### config.mk
export PLATFORM = ihp-sg13g2
export DESIGN_NAME = spi_regfile_ctrl
export DESIGN_NICKNAME = d
export VERILOG_FILES = /design/src/rtl/spi_regfile_pkg.sv /design/src/rtl/spi_regfile_ctrl_edge_sync.sv /design/src/rtl/spi_regfile_ctrl.sv
export SDC_FILE = /design/constraint.sdc
export NUM_CORES = 1
export LEC_CHECK = 0
export BUFFER_PORTS_ARGS = -buffer_cell sg13g2_buf_2
export CAP_MARGIN = 10
export CORE_UTILIZATION = 51
export CTS_BUF_LIST = sg13g2_buf_4
export CTS_CLUSTER_DIAMETER = 120
export DETAILED_ROUTE_END_ITERATION = 7
export GPL_ROUTABILITY_DRIVEN = 0
export PLACE_DENSITY = 0.83
export SLEW_MARGIN = 5
export SYNTH_ARGS = -nofsm -noshare
export SYNTH_HDL_FRONTEND = slang
export SYNTH_SLANG_ARGS = --single-unit
### constraint.sdc
create_clock -name iclk -period 3.4 [get_ports iclk]
set_clock_uncertainty 0.1 [all_clocks]
set_input_delay 0.68 -clock iclk [delete_from_list [all_inputs] [get_ports iclk]]
set_output_delay 0.68 -clock iclk [all_outputs]
set_load 0.01 [all_outputs]
### src/rtl/spi_regfile_pkg.sv
// Shared types and constants for the SPI register-file controller.
// Latency: n/a (declarations only).
// Backpressure: n/a.
package spi_regfile_pkg;

  // Frame state: waiting for first sclk edge, shifting command byte, data bytes
  typedef enum logic [1:0] {
    IDLE = 2'd0,
    CMD  = 2'd1,
    DATA = 2'd2
  } state_t;

  // Value returned when reading address 0
  localparam logic [7:0] CHIP_ID        = 8'hC5;
  // select_reg value whenever the pointer is not in the analog range
  localparam logic [2:0] DEFAULT_SELECT = 3'b111;

endpackage

### src/rtl/spi_regfile_ctrl_edge_sync.sv
// Synchronises sclk/serial_in into iclk and flags sclk rising/falling edges.
// Latency: edge pulse is valid SYNC_STAGES iclk after the pin changes (consumed on the next edge).
// Backpressure: none; edges are reported unconditionally.
//
// Ports:
//   iclk, rstn        : core clock, synchronous active-low reset
//   sclk, serial_in   : asynchronous SPI pins
//   sclk_rise/fall    : one-iclk edge pulses of synchronised sclk
//   sdi               : serial_in synchronised through the same depth as sclk
module spi_edge_sync
  import spi_regfile_pkg::*;
#(
  parameter int SYNC_STAGES = 2
) (
  input  logic iclk,
  input  logic rstn,
  input  logic sclk,
  input  logic serial_in,
  output logic sclk_rise,
  output logic sclk_fall,
  output logic sdi
);

  logic [SYNC_STAGES-1:0] sclk_sync;
  logic [SYNC_STAGES-1:0] sdi_sync;
  logic                   sclk_d;

  always_ff @(posedge iclk) begin
    if (!rstn) begin
      sclk_sync <= '0;
      sdi_sync  <= '0;
      sclk_d    <= 1'b0;
    end else begin
      sclk_sync[0] <= sclk;
      sdi_sync[0]  <= serial_in;
      for (int i = 1; i < SYNC_STAGES; i++) begin
        sclk_sync[i] <= sclk_sync[i-1];
        sdi_sync[i]  <= sdi_sync[i-1];
      end
      sclk_d <= sclk_sync[SYNC_STAGES-1];
    end
  end

  // Data goes through the same depth as sclk so the sampled bit lines up with its edge
  assign sclk_rise = sclk_sync[SYNC_STAGES-1] & ~sclk_d;
  assign sclk_fall = ~sclk_sync[SYNC_STAGES-1] & sclk_d;
  assign sdi       = sdi_sync[SYNC_STAGES-1];

endmodule

### src/rtl/spi_regfile_ctrl.sv
// SPI register-file controller: oversampled SPI slave with burst write/read and pointer auto-increment.
// Latency: byte written to wreg_q / byte_valid one iclk after the 8th bit is captured (SYNC_STAGES+2 after pin).
// Backpressure: none; master must respect sclk half-period >= SYNC_STAGES+2 iclk.
//
// Ports:
//   iclk, rstn        : core clock, synchronous active-low reset
//   sclk, serial_in   : SPI clock and PICO (asynchronous)
//   serial_out        : POCI readback, MSB first
//   wreg_q            : control registers, address k+1 at bits [8k+7:8k]
//   load_cnt_ser      : one-hot analog register select for the current pointer
//   select_reg        : byte index inside the selected analog register
//   byte_data         : last analog data byte written
//   byte_valid        : one-iclk pulse when byte_data is ready for the analog load
module spi_regfile_ctrl
  import spi_regfile_pkg::*;
#(
  parameter int NUM_WREGS        = 3,
  parameter int NUM_ANALOG       = 8,
  parameter int BYTES_PER_ANALOG = 7,
  parameter int IDLE_TIMEOUT     = 16,
  parameter int SYNC_STAGES      = 2
) (
  input  logic                   iclk,
  input  logic                   rstn,
  input  logic                   sclk,
  input  logic                   serial_in,
  output logic                   serial_out,
  output logic [NUM_WREGS*8-1:0] wreg_q,
  output logic [NUM_ANALOG-1:0]  load_cnt_ser,
  output logic [2:0]             select_reg,
  output logic [7:0]             byte_data,
  output logic                   byte_valid
);

  localparam int LAST_ADDR = NUM_WREGS + NUM_ANALOG * BYTES_PER_ANALOG;
  localparam int TW        = $clog2(IDLE_TIMEOUT + 1);

  if (LAST_ADDR + 1 > 128 || BYTES_PER_ANALOG > 7 || IDLE_TIMEOUT < 4) begin : g_param_check
    $error("spi_regfile_ctrl: parameter set out of range");
  end

  state_t                state, state_nxt;
  logic                  sclk_rise, sclk_fall, sdi;
  logic [2:0]            bit_cnt;
  logic [7:0]            shift_q;
  logic                  byte_done;
  logic [6:0]            ptr;
  logic                  ptr_inc;
  logic                  rd_frame;
  logic [7:0]            rd_shift;
  logic [TW-1:0]         idle_cnt;
  logic                  timeout;
  logic                  an_hit;
  logic [NUM_ANALOG-1:0] an_load;
  logic [2:0]            an_sel;
  int                    ptr_i;
  int                    off;

  spi_edge_sync #(
    .SYNC_STAGES(SYNC_STAGES)
  ) u_edge_sync (
    .iclk      (iclk),
    .rstn      (rstn),
    .sclk      (sclk),
    .serial_in (serial_in),
    .sclk_rise (sclk_rise),
    .sclk_fall (sclk_fall),
    .sdi       (sdi)
  );

  // A detected edge in the same cycle suppresses the timeout, so the frame continues
  assign timeout = (state != IDLE) && !(sclk_rise || sclk_fall) &&
                   (idle_cnt >= TW'(IDLE_TIMEOUT - 1));

  // Readback value for an address: chip id at 0, wregs, zero everywhere else
  function automatic logic [7:0] read_byte(input logic [6:0] a);
    logic [7:0] v;
    v = 8'h00;
    if (a == 7'd0) v = CHIP_ID;
    for (int k = 0; k < NUM_WREGS; k++) begin
      if (a == 7'(k + 1)) v = wreg_q[8*k +: 8];
    end
    return v;
  endfunction

  // Analog decode of the current pointer
  always_comb begin
    an_hit  = 1'b0;
    an_load = '0;
    an_sel  = DEFAULT_SELECT;
    off     = 0;
    ptr_i   = int'(ptr);
    if (ptr_i > NUM_WREGS && ptr_i <= LAST_ADDR) begin
      off     = ptr_i - (NUM_WREGS + 1);
      an_hit  = 1'b1;
      an_load = NUM_ANALOG'(1) << (off / BYTES_PER_ANALOG);
      an_sel  = 3'(off % BYTES_PER_ANALOG);
    end
  end

  always_ff @(posedge iclk) begin
    if (!rstn) state <= IDLE;
    else       state <= state_nxt;
  end

  always_comb begin
    state_nxt = state;
    case (state)
      IDLE:    if (sclk_rise) state_nxt = CMD;
      CMD:     if (timeout) state_nxt = IDLE;
               else if (byte_done) state_nxt = DATA;
      DATA:    if (timeout) state_nxt = IDLE;
      default: state_nxt = IDLE;
    endcase
  end

  always_ff @(posedge iclk) begin
    if (!rstn) begin
      bit_cnt      <= '0;
      shift_q      <= '0;
      byte_done    <= 1'b0;
      ptr          <= '0;
      ptr_inc      <= 1'b0;
      rd_frame     <= 1'b0;
      rd_shift     <= '0;
      idle_cnt     <= '0;
      serial_out   <= 1'b0;
      wreg_q       <= '0;
      load_cnt_ser <= '0;
      select_reg   <= DEFAULT_SELECT;
      byte_data    <= '0;
      byte_valid   <= 1'b0;
    end else begin
      byte_valid <= 1'b0;
      ptr_inc    <= 1'b0;
      byte_done  <= sclk_rise && (bit_cnt == 3'd7);

      if (sclk_rise || sclk_fall)          idle_cnt <= '0;
      else if (idle_cnt != TW'(IDLE_TIMEOUT)) idle_cnt <= idle_cnt + 1'b1;

      if (sclk_rise) begin
        shift_q <= {shift_q[6:0], sdi};
        bit_cnt <= bit_cnt + 3'd1;
      end

      if (sclk_fall) begin
        serial_out <= rd_shift[7];
        rd_shift   <= {rd_shift[6:0], 1'b0};
      end

      // Command byte complete: shift_q holds R/W and start address
      if (byte_done && state == CMD) begin
        ptr      <= shift_q[6:0];
        rd_frame <= shift_q[7];
        rd_shift <= shift_q[7] ? read_byte(shift_q[6:0]) : 8'h00;
      end

      if (byte_done && state == DATA) begin
        ptr_inc <= 1'b1;
        if (!rd_frame) begin
          for (int k = 0; k < NUM_WREGS; k++) begin
            if (ptr == 7'(k + 1)) wreg_q[8*k +: 8] <= shift_q;
          end
          if (an_hit) begin
            byte_data  <= shift_q;
            byte_valid <= 1'b1;
          end
        end
      end

      // Pointer advances one cycle after the byte so the analog select stays stable over byte_valid
      if (ptr_inc) begin
        ptr <= ptr + 7'd1;
        if (rd_frame) rd_shift <= read_byte(ptr + 7'd1);
      end

      load_cnt_ser <= (state == DATA) ? an_load : '0;
      select_reg   <= (state == DATA) ? an_sel  : DEFAULT_SELECT;

      if (timeout) begin
        bit_cnt      <= '0;
        shift_q      <= '0;
        byte_done    <= 1'b0;
        ptr_inc      <= 1'b0;
        rd_frame     <= 1'b0;
        rd_shift     <= '0;
        serial_out   <= 1'b0;
        load_cnt_ser <= '0;
        select_reg   <= DEFAULT_SELECT;
      end
    end
  end

endmodule
# == Word level (Yosys, flattened, before mapping) ==
# Cells that the tools add are included.
# totals
ff_bits,86
latchBits,0
mem_bits_rw,0
romBits,0
wordCells,100
memories,0
# op_classes
n_addsub,4
mul,0
div,2
n_lt_le_gt_ge,3
n_eq_ne,16
shifts,1
n_mux,23
bitwise,9
reduce_logical,22
# ops
op,count
8-bit 2-to-1 mux,13
7-bit by 2-bit equality test with 1-bit output (second input constant),6
32-bit by 4-bit divider with 32-bit output (second input constant),1
32-bit by 4-bit remainder unit with 32-bit output (second input constant),1
1-bit by 32-bit << shifter with 8-bit output (first input constant),1
7-bit by 1-bit equality test with 1-bit output (second input constant),3
3-bit AND reduction,5
7-bit zero test,2
7-bit 2-to-1 mux,2
2-bit 2-to-1 mux,4
7-bit by 3-bit subtractor with 8-bit output (second input constant),1
7-bit by 1-bit adder with 7-bit output (second input constant),1
7-bit by 2-bit greater-than comparator with 1-bit output (second input constant),1
7-bit by 6-bit less-or-equal comparator with 1-bit output (second input constant),1
1-bit NOT,7
1-bit logical AND,6
2-bit case mux with 3 select lines,1
5-bit by 1-bit adder with 5-bit output (second input constant),1
5-bit by 4-bit >= comparator with 1-bit output (second input constant),1
5-bit inequality test (second input constant),1
2-bit inequality test (second input constant),2
2-bit nonzero test,2
2-bit OR reduction,2
4-bit OR reduction,1
other kinds (11),14

# == Longest topological paths before layout ==
# Gate-level depths: netlist of run 1.
# depth
ltp_word,9
depth_mapped,12
depth_no_buf,8

# == Modules after synthesis ==
# Synthesis of run 1 repeated with hierarchy kept, for this count alone.
# unflattened
hier_cells,524
area_unflattened_um2,8659.5
# by_module_without_submodules
module,instances,cells_per_inst,area_per_inst_um2,seq_area_each_um2
spi_regfile_ctrl,1,511,8336.5,3968.1
spi_edge_sync,1,13,323.0,244.9

# == Least setup slack after synthesis of run 1 ==
# OpenSTA, ideal clock, no wires.
# synth_path
path_kind,register to register
startpoint,register ptr[4]
endpoint,register select_reg[0]
arrival_ps,1354
t_required_ps,3183
slack_ps,1829
stages_incl_launch_ff,10
period_less_slack_ps,1571
path_cell_list,dfrbpq_1 -> nor4_2 -> nand3_1 -> xnor2_1 -> xnor2_1 -> nand3_1 -> and4_1 -> buf_2 -> a221oi_1 -> a21o_1
# synth_between
elab_chain_len,4
elab_cells_between_ends,7
cone_classes,add/sub (1); div (1); order compare (2); bitwise (1); reduce/logical (2)
# synth_rtl
item,line,source
start: declaration,spi_regfile_ctrl.sv:47,logic [6:0] ptr;
start signal: assignment,spi_regfile_ctrl.sv:153,ptr <= shift_q[6:0];
start signal: assignment,spi_regfile_ctrl.sv:173,ptr <= ptr + 7'd1;
"parallel branches: the longest is 4 deep, another holds 32-bit by 4-bit remainder unit with 32-bit output",n/a,
end signal: assignment,spi_regfile_ctrl.sv:178,select_reg <= (state == DATA) ? an_sel : DEFAULT_SELECT;
end: declaration,spi_regfile_ctrl.sv:30,"output logic [2:0] select_reg,"
# Parallel ways; which one is timed is not known.
# A chain may end at the register's enable or synchronous reset.

# == Worst setup path after layout of run 1 ==
# layout_path
startpoint,register ptr[6]
endpoint,register select_reg[0]
# Same word-level chain as after synthesis.

==> results of run 1 <==
cell usage in the layout, fill, tap and decap left out, types with 20 or more instances in the layout:
cell type,n
sg13g2_a21oi_1,46
sg13g2_a22oi_1,24
sg13g2_and2_1,32
sg13g2_buf_1,41
sg13g2_buf_2,48
sg13g2_dfrbpq_1,86
sg13g2_inv_1,26
sg13g2_mux2_1,39
sg13g2_nand2_1,59
sg13g2_nand2b_1,20
sg13g2_nand3_1,25
sg13g2_nor2_1,54
sg13g2_tiehi,86
power groups by stage:
stage | Sequential, mW | Combinational, mW | Clock, mW
detailed placement | 1.39 | 0.0323 | 0
floorplan | 1.39 | 0.0258 | 0
global route | 1.37 | 0.0400 | 0.477
finish | 1.37 | 0.0348 | 0.426
global placement | 1.39 | 0.0315 | 0
CTS | 1.37 | 0.0326 | 0.436
metrics by stage:
stage	instance area, sq um	hold slack [ns]	total power [mW]
floorplan	9498	0.1490	1.413
global placement	9821	0.1605	1.420
detailed placement	9821	0.1579	1.421
CTS	10120	0.1647	1.838
global route	10120	0.1701	1.885
finish	10120	0.1689	1.830
routing by layer:
layer	global-route usage	wire length [um]
Metal4	0.0009815	811
Metal3	0.1313	7598
Metal5	0	7
Metal2	0.2217	8787
synthesized netlist by cell type, types with 3 or more instances:
cell,instances,share of area
sg13g2_nand2b_1,20,0.020
sg13g2_nor2_1,54,0.044
sg13g2_or2_1,5,0.0051
sg13g2_a21oi_1,46,0.047
sg13g2_nand2_1,59,0.048
sg13g2_o21ai_1,16,0.016
sg13g2_a21o_1,8,0.011
sg13g2_nand3_1,25,0.026
sg13g2_nand4_1,7,0.0086
sg13g2_buf_1,40,0.033
sg13g2_xnor2_1,9,0.015
sg13g2_and2_1,32,0.033
sg13g2_a22oi_1,24,0.029
sg13g2_xor2_1,3,0.0049
sg13g2_nor2b_1,18,0.018
sg13g2_nor4_1,5,0.0061
sg13g2_nand3b_1,3,0.0043
sg13g2_nor3_1,14,0.014
sg13g2_inv_1,16,0.0098
sg13g2_and4_1,4,0.0065
sg13g2_and3_1,3,0.0043
sg13g2_buf_2,10,0.010
sg13g2_mux2_1,39,0.080
sg13g2_a221oi_1,13,0.021
sg13g2_dfrbpq_1,86,0.47
cells by family (layout without fill, tap and decap cells):
family / after synthesis / count (layout) / synth area share
XOR/XNOR: 12 / 12 / 0.01961
other: 1 / 86 / 0.0008172
flip-flops: 86 / 86 / 0.4744
AND/OR/NAND/NOR: 251 / 251 / 0.2425
buffers and inverters: 68 / 132 / 0.05598
AO/OA/AOI/OAI: 108 / 108 / 0.1270
multiplexers: 39 / 39 / 0.07968
layout make-up:
class	count	area, sq um
Clock buffer	17	246.8
Clock inverter	10	54.43
Fill cell	875	6780
Inverter	16	87.09
Multi-Input combinational cell	410	4164
Sequential cell	86	4213
Tie cell	86	624.2
Timing Repair Buffer	89	733.0
final timing paths:
| check | end | slack [ns] | cells after the start | start |
|---|---|---|---|---|
| max | select_reg[0]$_SDFF_PP1_ | 1.40 | 10 | ptr[6]$_SDFFE_PN0P_ |
| min | u_edge_sync.sdi_sync[1]$_SDFF_PN0_ | 0.17 | 1 | u_edge_sync.sdi_sync[0]$_SDFF_PN0_ |
| max reg2reg | select_reg[0]$_SDFF_PP1_ | 1.40 | 10 | ptr[6]$_SDFFE_PN0P_ |
| min reg2reg | u_edge_sync.sdi_sync[1]$_SDFF_PN0_ | 0.17 | 1 | u_edge_sync.sdi_sync[0]$_SDFF_PN0_ |
critical path, cell delays in order, from the launching register on:
cell and delay, ns:
sg13g2_dfrbpq_1 0.27, sg13g2_buf_1 0.18, sg13g2_buf_1 0.19, sg13g2_nor2_1 0.13, sg13g2_a21oi_1 0.19, sg13g2_a21o_1 0.17
sg13g2_nor2_1 0.07, sg13g2_o21ai_1 0.10, sg13g2_and4_1 0.24, sg13g2_a221oi_1 0.10, sg13g2_a21o_1 0.15
==> reports/summary.log, run 1 <==
INFO  detailed_routing via_per_inst=6.125
INFO  setup_path     critPathArrivalTime=2.07ns
INFO  cells_and_area antenna-diode-count=0
INFO  clocking       ctsResizeCount=0
INFO  power          switchingPower=264.6uW
INFO  clocking       cts_inserted_buffers=17
INFO  die            ios=49
INFO  hold_path      min_path_type=reg -> reg
INFO  detailed_routing detail_route.wl_per_cell=24.10um
INFO  global_routing grt_usage=0.08576
INFO  die            dieArea=27880squm
INFO  cells_and_area finalCoreUtilization=0.5989
INFO  logic_synthesis syn_area_per_cell=15.72squm
INFO  die            rows=34
INFO  power          power_switching_share=0.1445
INFO  cells_and_area final_nets=710
INFO  clocking       cts.htree.levels=4
INFO  place          placed_cells_incl_taps=687
INFO  detailed_routing route.detailed.drc=0
INFO  cells_and_area final_cell_count_no_fill=714
INFO  global_routing grt_max_degree=17
INFO  power          worst_ir_drop_vdd=4417uV
INFO  cells_and_area max_flop_register=wreg_q
INFO  timing         timing.fmax=499.2MHz
INFO  power          p_per_area=180.8nW/um^2
INFO  clocking       cts.sinks=86
INFO  clocking       clock_tree.buffer_depth=2
INFO  clocking       post-cts-setup-buffers=0
INFO  global_routing first_global_vias=4390
INFO  die            num_tap_cells=0
INFO  cells_and_area areaGrowthSynthToFinish=13.97%
INFO  global_routing grt_first_pass_wirelength=27940um
INFO  logic_synthesis synth_ff_type=sg13g2_dfrbpq_1
INFO  timing         timing.final.setup_violations=0
INFO  timing         slew_viol_final=0
INFO  timing         min_period_over_period=0.5891
INFO  place          place_ws=1.450ns
INFO  timing         number_of_max_fanout_violations_in_the_final_report=1
INFO  timing         setup_total_neg_slack=0ns
INFO  cells_and_area drive_gt1_frac=0.09384
INFO  setup_path     critical_path_class=reg -> reg
INFO  cells_and_area largest_register_ff_count=24
INFO  clocking       insertion_delay=0.29ns
INFO  power          clock_power_share=0.233
INFO  detailed_routing drt-pass1-iter-count=5
INFO  timing         final_hold_viol_count=0
INFO  logic_synthesis yosysSeqAreaShare=0.4744
INFO  place          post-dp-hpwl=13180um
INFO  setup_path     worstSetupEndpointType=register
INFO  die            start_util=0.5254
INFO  die            core_region_area=16900squm
INFO  setup_path     critical_path.startpoint_type=register
INFO  run_status     outcome=finished, violations left
INFO  clocking       cts_tree=done
INFO  power          seqPwrFrac=0.748
INFO  timing         max-slew-margin-rel=0.7384
INFO  global_routing grt_antenna_before_repair=0
INFO  clocking       cts_hold_repair.buffers=0
INFO  timing         rsz0062_at_grt=no
INFO  clocking       cts_root_buf=sg13g2_buf_4
INFO  flow_run       cap_violations=0
INFO  power          pwr-share-comb=0.019
INFO  clocking       clk_pin_slew_worst_paths=0.05ns
INFO  setup_path     crit_required=3.47ns
INFO  logic_synthesis yosys_register_bits=86
INFO  setup_path     critPathMaxFanout=8
INFO  timing         setup_ws=1.397ns
INFO  timing         period_minus_slack=2.003ns
INFO  logic_synthesis cell_area_after_technology_mapping=8881squm
INFO  timing         timing_worst_slew_pin_value=0.6560ns
INFO  logic_synthesis ys_types=30
INFO  detailed_routing vias=4373
INFO  detailed_routing first_iter_violations=394
INFO  power          power_report.internal_total=1.565mW
INFO  logic_synthesis yosys_warnings=1
INFO  die            die-width=167.0um
INFO  power          leakagePower=470.5nW
INFO  detailed_routing detail-route-antenna-nets=0
INFO  logic_synthesis synthesized_instance_count=565
INFO  global_routing global_route_total_overflow=0
INFO  die            die_y_extent=167.0um
INFO  detailed_routing wirelength=17200um
INFO  place          place.port_buffers=48
INFO  run_status     violated_checks=fanout limit
Note: power is estimated with default switching activity, not from simulation.
==> run 2: changes to the inputs <==
==> constraint.sdc (replaced) <==
create_clock -name iclk -period 1.9 [get_ports iclk]
set_clock_uncertainty 0.1 [all_clocks]
set_input_delay 0.38 -clock iclk [delete_from_list [all_inputs] [get_ports iclk]]
set_output_delay 0.38 -clock iclk [all_outputs]
set_load 0.01 [all_outputs]
==> run 2 against run 1 <==
  * The flow still finishes with violations (fanout limit)
  * Register-to-register slack worse by 1.3 ns
  * Core utilization up 0.79 points
  * Global-route usage is 0.18 points lower
  * Cell count increased by 1.8%
  * Design area up 1.3%
  * Worst hold slack lost 0.026 ns
  * Total power rose by 79%
  * Critical path type unchanged
==> reports/summary.log, run 2 (synthesis gave the netlist of run 1 again) <==
INFO  timing         max-slew-margin-rel=0.8412 [was 0.7384]
INFO  hold_path      min_path_type=in -> reg [was reg -> reg]
INFO  cells_and_area largest_register_ff_count=24 [unchanged]
INFO  die            num_tap_cells=0 [unchanged]
INFO  detailed_routing wirelength=17010um [was 17200 um]
INFO  setup_path     critPathMaxFanout=8 [unchanged]
INFO  setup_path     worstSetupEndpointType=register [unchanged]
INFO  setup_path     reg2reg_slack=0.12ns [was 1.40 ns]
INFO  die            start_util=0.5254 [unchanged]
INFO  cells_and_area drive_gt1_frac=0.1114 [was 0.09384]
INFO  timing         period_minus_slack=1.780ns [was 2.003 ns]
INFO  power          leakagePower=461.0nW [was 470.5 nW]
INFO  detailed_routing via_per_inst=6.021 [was 6.125]
INFO  timing         number_of_max_fanout_violations_in_the_final_report=1 [unchanged]
INFO  cells_and_area finalCoreUtilization=0.6068 [was 0.5989]
INFO  global_routing grt_usage=0.08393 [was 0.08576]
INFO  timing         slew_viol_final=0 [unchanged]
INFO  cells_and_area antenna-diode-count=0 [unchanged]
INFO  power          p_per_area=318.8nW/um^2 [was 180.8 nW/um^2]
INFO  die            rows=34 [unchanged]
INFO  cells_and_area most_frequent_standard_cell_in_the_layout_excluding_fill_and_tap_cells=sg13g2_tiehi
INFO  run_status     violated_checks=fanout limit [unchanged]
INFO  timing         min_period_over_period=0.9370 [was 0.5891]
INFO  cells_and_area layout_common_cells=86 x sg13g2_tiehi, 84 x sg13g2_dfrbpq_1, 59 x sg13g2_nand2_1, 55 x sg13g2_buf_2, 53 x sg13g2_nor2_1 [was 86 x sg13g2_dfrbpq_1, 86 x sg13g2_tiehi, 59 x sg13g2_nand2_1, 54 x sg13g2_nor2_1, 48 x sg13g2_buf_2]
INFO  clocking       cts_inserted_buffers=17 [unchanged]
INFO  global_routing first_global_vias=4286 [was 4390]
INFO  die            die_y_extent=167.0um [unchanged]
INFO  timing         setup_total_neg_slack=0ns [unchanged]
INFO  clocking       clk_pin_slew_worst_paths=0.05ns [about the same]
INFO  clocking       clock_tree.buffer_depth=2 [unchanged]
INFO  detailed_routing route.detailed.drc=0 [unchanged]
INFO  cells_and_area areaGrowthSynthToFinish=15.49% [was 13.97%]
INFO  setup_path     critPathArrivalTime=1.86ns [was 2.07 ns]
INFO  detailed_routing detail_route.wl_per_cell=23.39um [was 24.10 um]
INFO  die            ios=49 [unchanged]
INFO  power          worst_ir_drop_vdd=4057uV [was 4417 uV]
INFO  global_routing global_route_total_overflow=0 [unchanged]
INFO  clocking       cts_tree=done [unchanged]
INFO  setup_path     critical_path.startpoint_type=register [unchanged]
INFO  clocking       cts.sinks=86 [unchanged]
INFO  place          dpl_cell_area=9852squm [was 9821 sq um]
INFO  timing         final_hold_viol_count=0 [unchanged]
INFO  die            dieArea=27880squm [unchanged]
INFO  global_routing grt_max_degree=17 [unchanged]
INFO  global_routing grt_first_pass_wirelength=27350um [was 27940 um]
INFO  cells_and_area max_flop_register=wreg_q [unchanged]
INFO  place          place.port_buffers=48 [unchanged]
INFO  clocking       insertion_delay=0.30ns [was 0.29 ns]
INFO  clocking       cts.htree.levels=4 [unchanged]
INFO  global_routing grt_antenna_before_repair=0 [unchanged]
INFO  detailed_routing vias=4377 [was 4373]
INFO  cells_and_area final_nets=723 [was 710]
INFO  flow_run       cap_violations=0 [unchanged]
INFO  clocking       cts_root_buf=sg13g2_buf_4 [unchanged]
INFO  setup_path     crit_required=1.98ns [was 3.47 ns]
INFO  run_status     outcome=finished, violations left [unchanged]
INFO  timing         timing_worst_slew_pin_value=0.3982ns [was 0.6560 ns]
INFO  detailed_routing first_iter_violations=338 [was 394]
INFO  setup_path     critical_path_class=reg -> reg [unchanged]
INFO  cells_and_area final_instance_area=10260squm [was 10120 sq um]
INFO  place          post-dp-hpwl=13000um [was 13180 um]
INFO  detailed_routing detail-route-antenna-nets=0 [unchanged]
INFO  die            die-width=167.0um [unchanged]
INFO  detailed_routing drt-pass1-iter-count=4 [was 5]
INFO  timing         timing.fmax=561.7MHz [was 499.2 MHz]
INFO  timing         timing.final.setup_violations=0 [unchanged]
INFO  die            core_region_area=16900squm [unchanged]
[run 2: worst max-delay path, stage by stage (launching register included)]
cell and delay (ns):
sg13g2_dfrbpq_2 0.21, sg13g2_buf_4 0.11, sg13g2_nor4_1 0.21, sg13g2_and2_1 0.22, sg13g2_a21o_1 0.20, sg13g2_nor2_1 0.07
sg13g2_o21ai_1 0.09, sg13g2_and4_1 0.23, sg13g2_a221oi_1 0.10, sg13g2_a21o_1 0.14
[run 2: worst paths after layout]
check / start / to / cells after the start
setup / recovery: ptr[2]$_SDFFE_PN0P_ / select_reg[0]$_SDFF_PP1_ / 9
hold / removal: serial_in / u_edge_sync.sdi_sync[0]$_SDFF_PN0_ / 2
setup reg to reg: ptr[2]$_SDFFE_PN0P_ / select_reg[0]$_SDFF_PP1_ / 9
hold reg to reg: u_edge_sync.sdi_sync[0]$_SDFF_PN0_ / u_edge_sync.sdi_sync[1]$_SDFF_PN0_ / 1
[run 2: stage by stage]
| stage | worst slack (ns) | instances | hold slack, ns | total power, mW |
|---|---|---|---|---|
| floorplan | 0.3292 | 650 | 0.1490 | 2.529 |
| finish | 0.1197 | 727 | 0.1428 | 3.270 |
| CTS | 0.02544 | 718 | 0.1308 | 3.285 |
| global placement | 0.1528 | 691 | 0.1513 | 2.540 |
| detailed placement | 0.03799 | 691 | 0.1554 | 2.543 |
| global route | -0.005990 | 727 | 0.1107 | 3.365 |
[run 2: repair_timing]
action / 4_1_cts / 5_1_grt
hold endpoints to repair: 0 / 0
setup endpoints to repair: 0 / 17
hold buffers: 0 / 0
gates resized for setup: 0 / 13
setup buffers: 0 / 9
[run 2: area by class of cell]
class                   instances  area (sq um)
fillers                       896          6646
flip-flops and latches         86          4217
multi-input cells             410          4180
repair buffers                102         847.3
tie cells                      86         624.2
clock buffers                  17         246.8
inverters                      16         87.09
clock inverters                10         54.43
[run 2: layer usage]
layer / GRT usage / vias up / routed length [um]
Metal3: 0.1298 / 156 / 7598
Metal4: 0.002945 / 0 / 756
Metal5: 0 / - / 0
Metal1: - / 2247 / -
Metal2: 0.2132 / 1974 / 8650
[run 2: where the power goes]
group	internal, mW	switching [mW]
clock network	0.342	0.414
logic	0.0147	0.0472
registers	2.44	0.00738
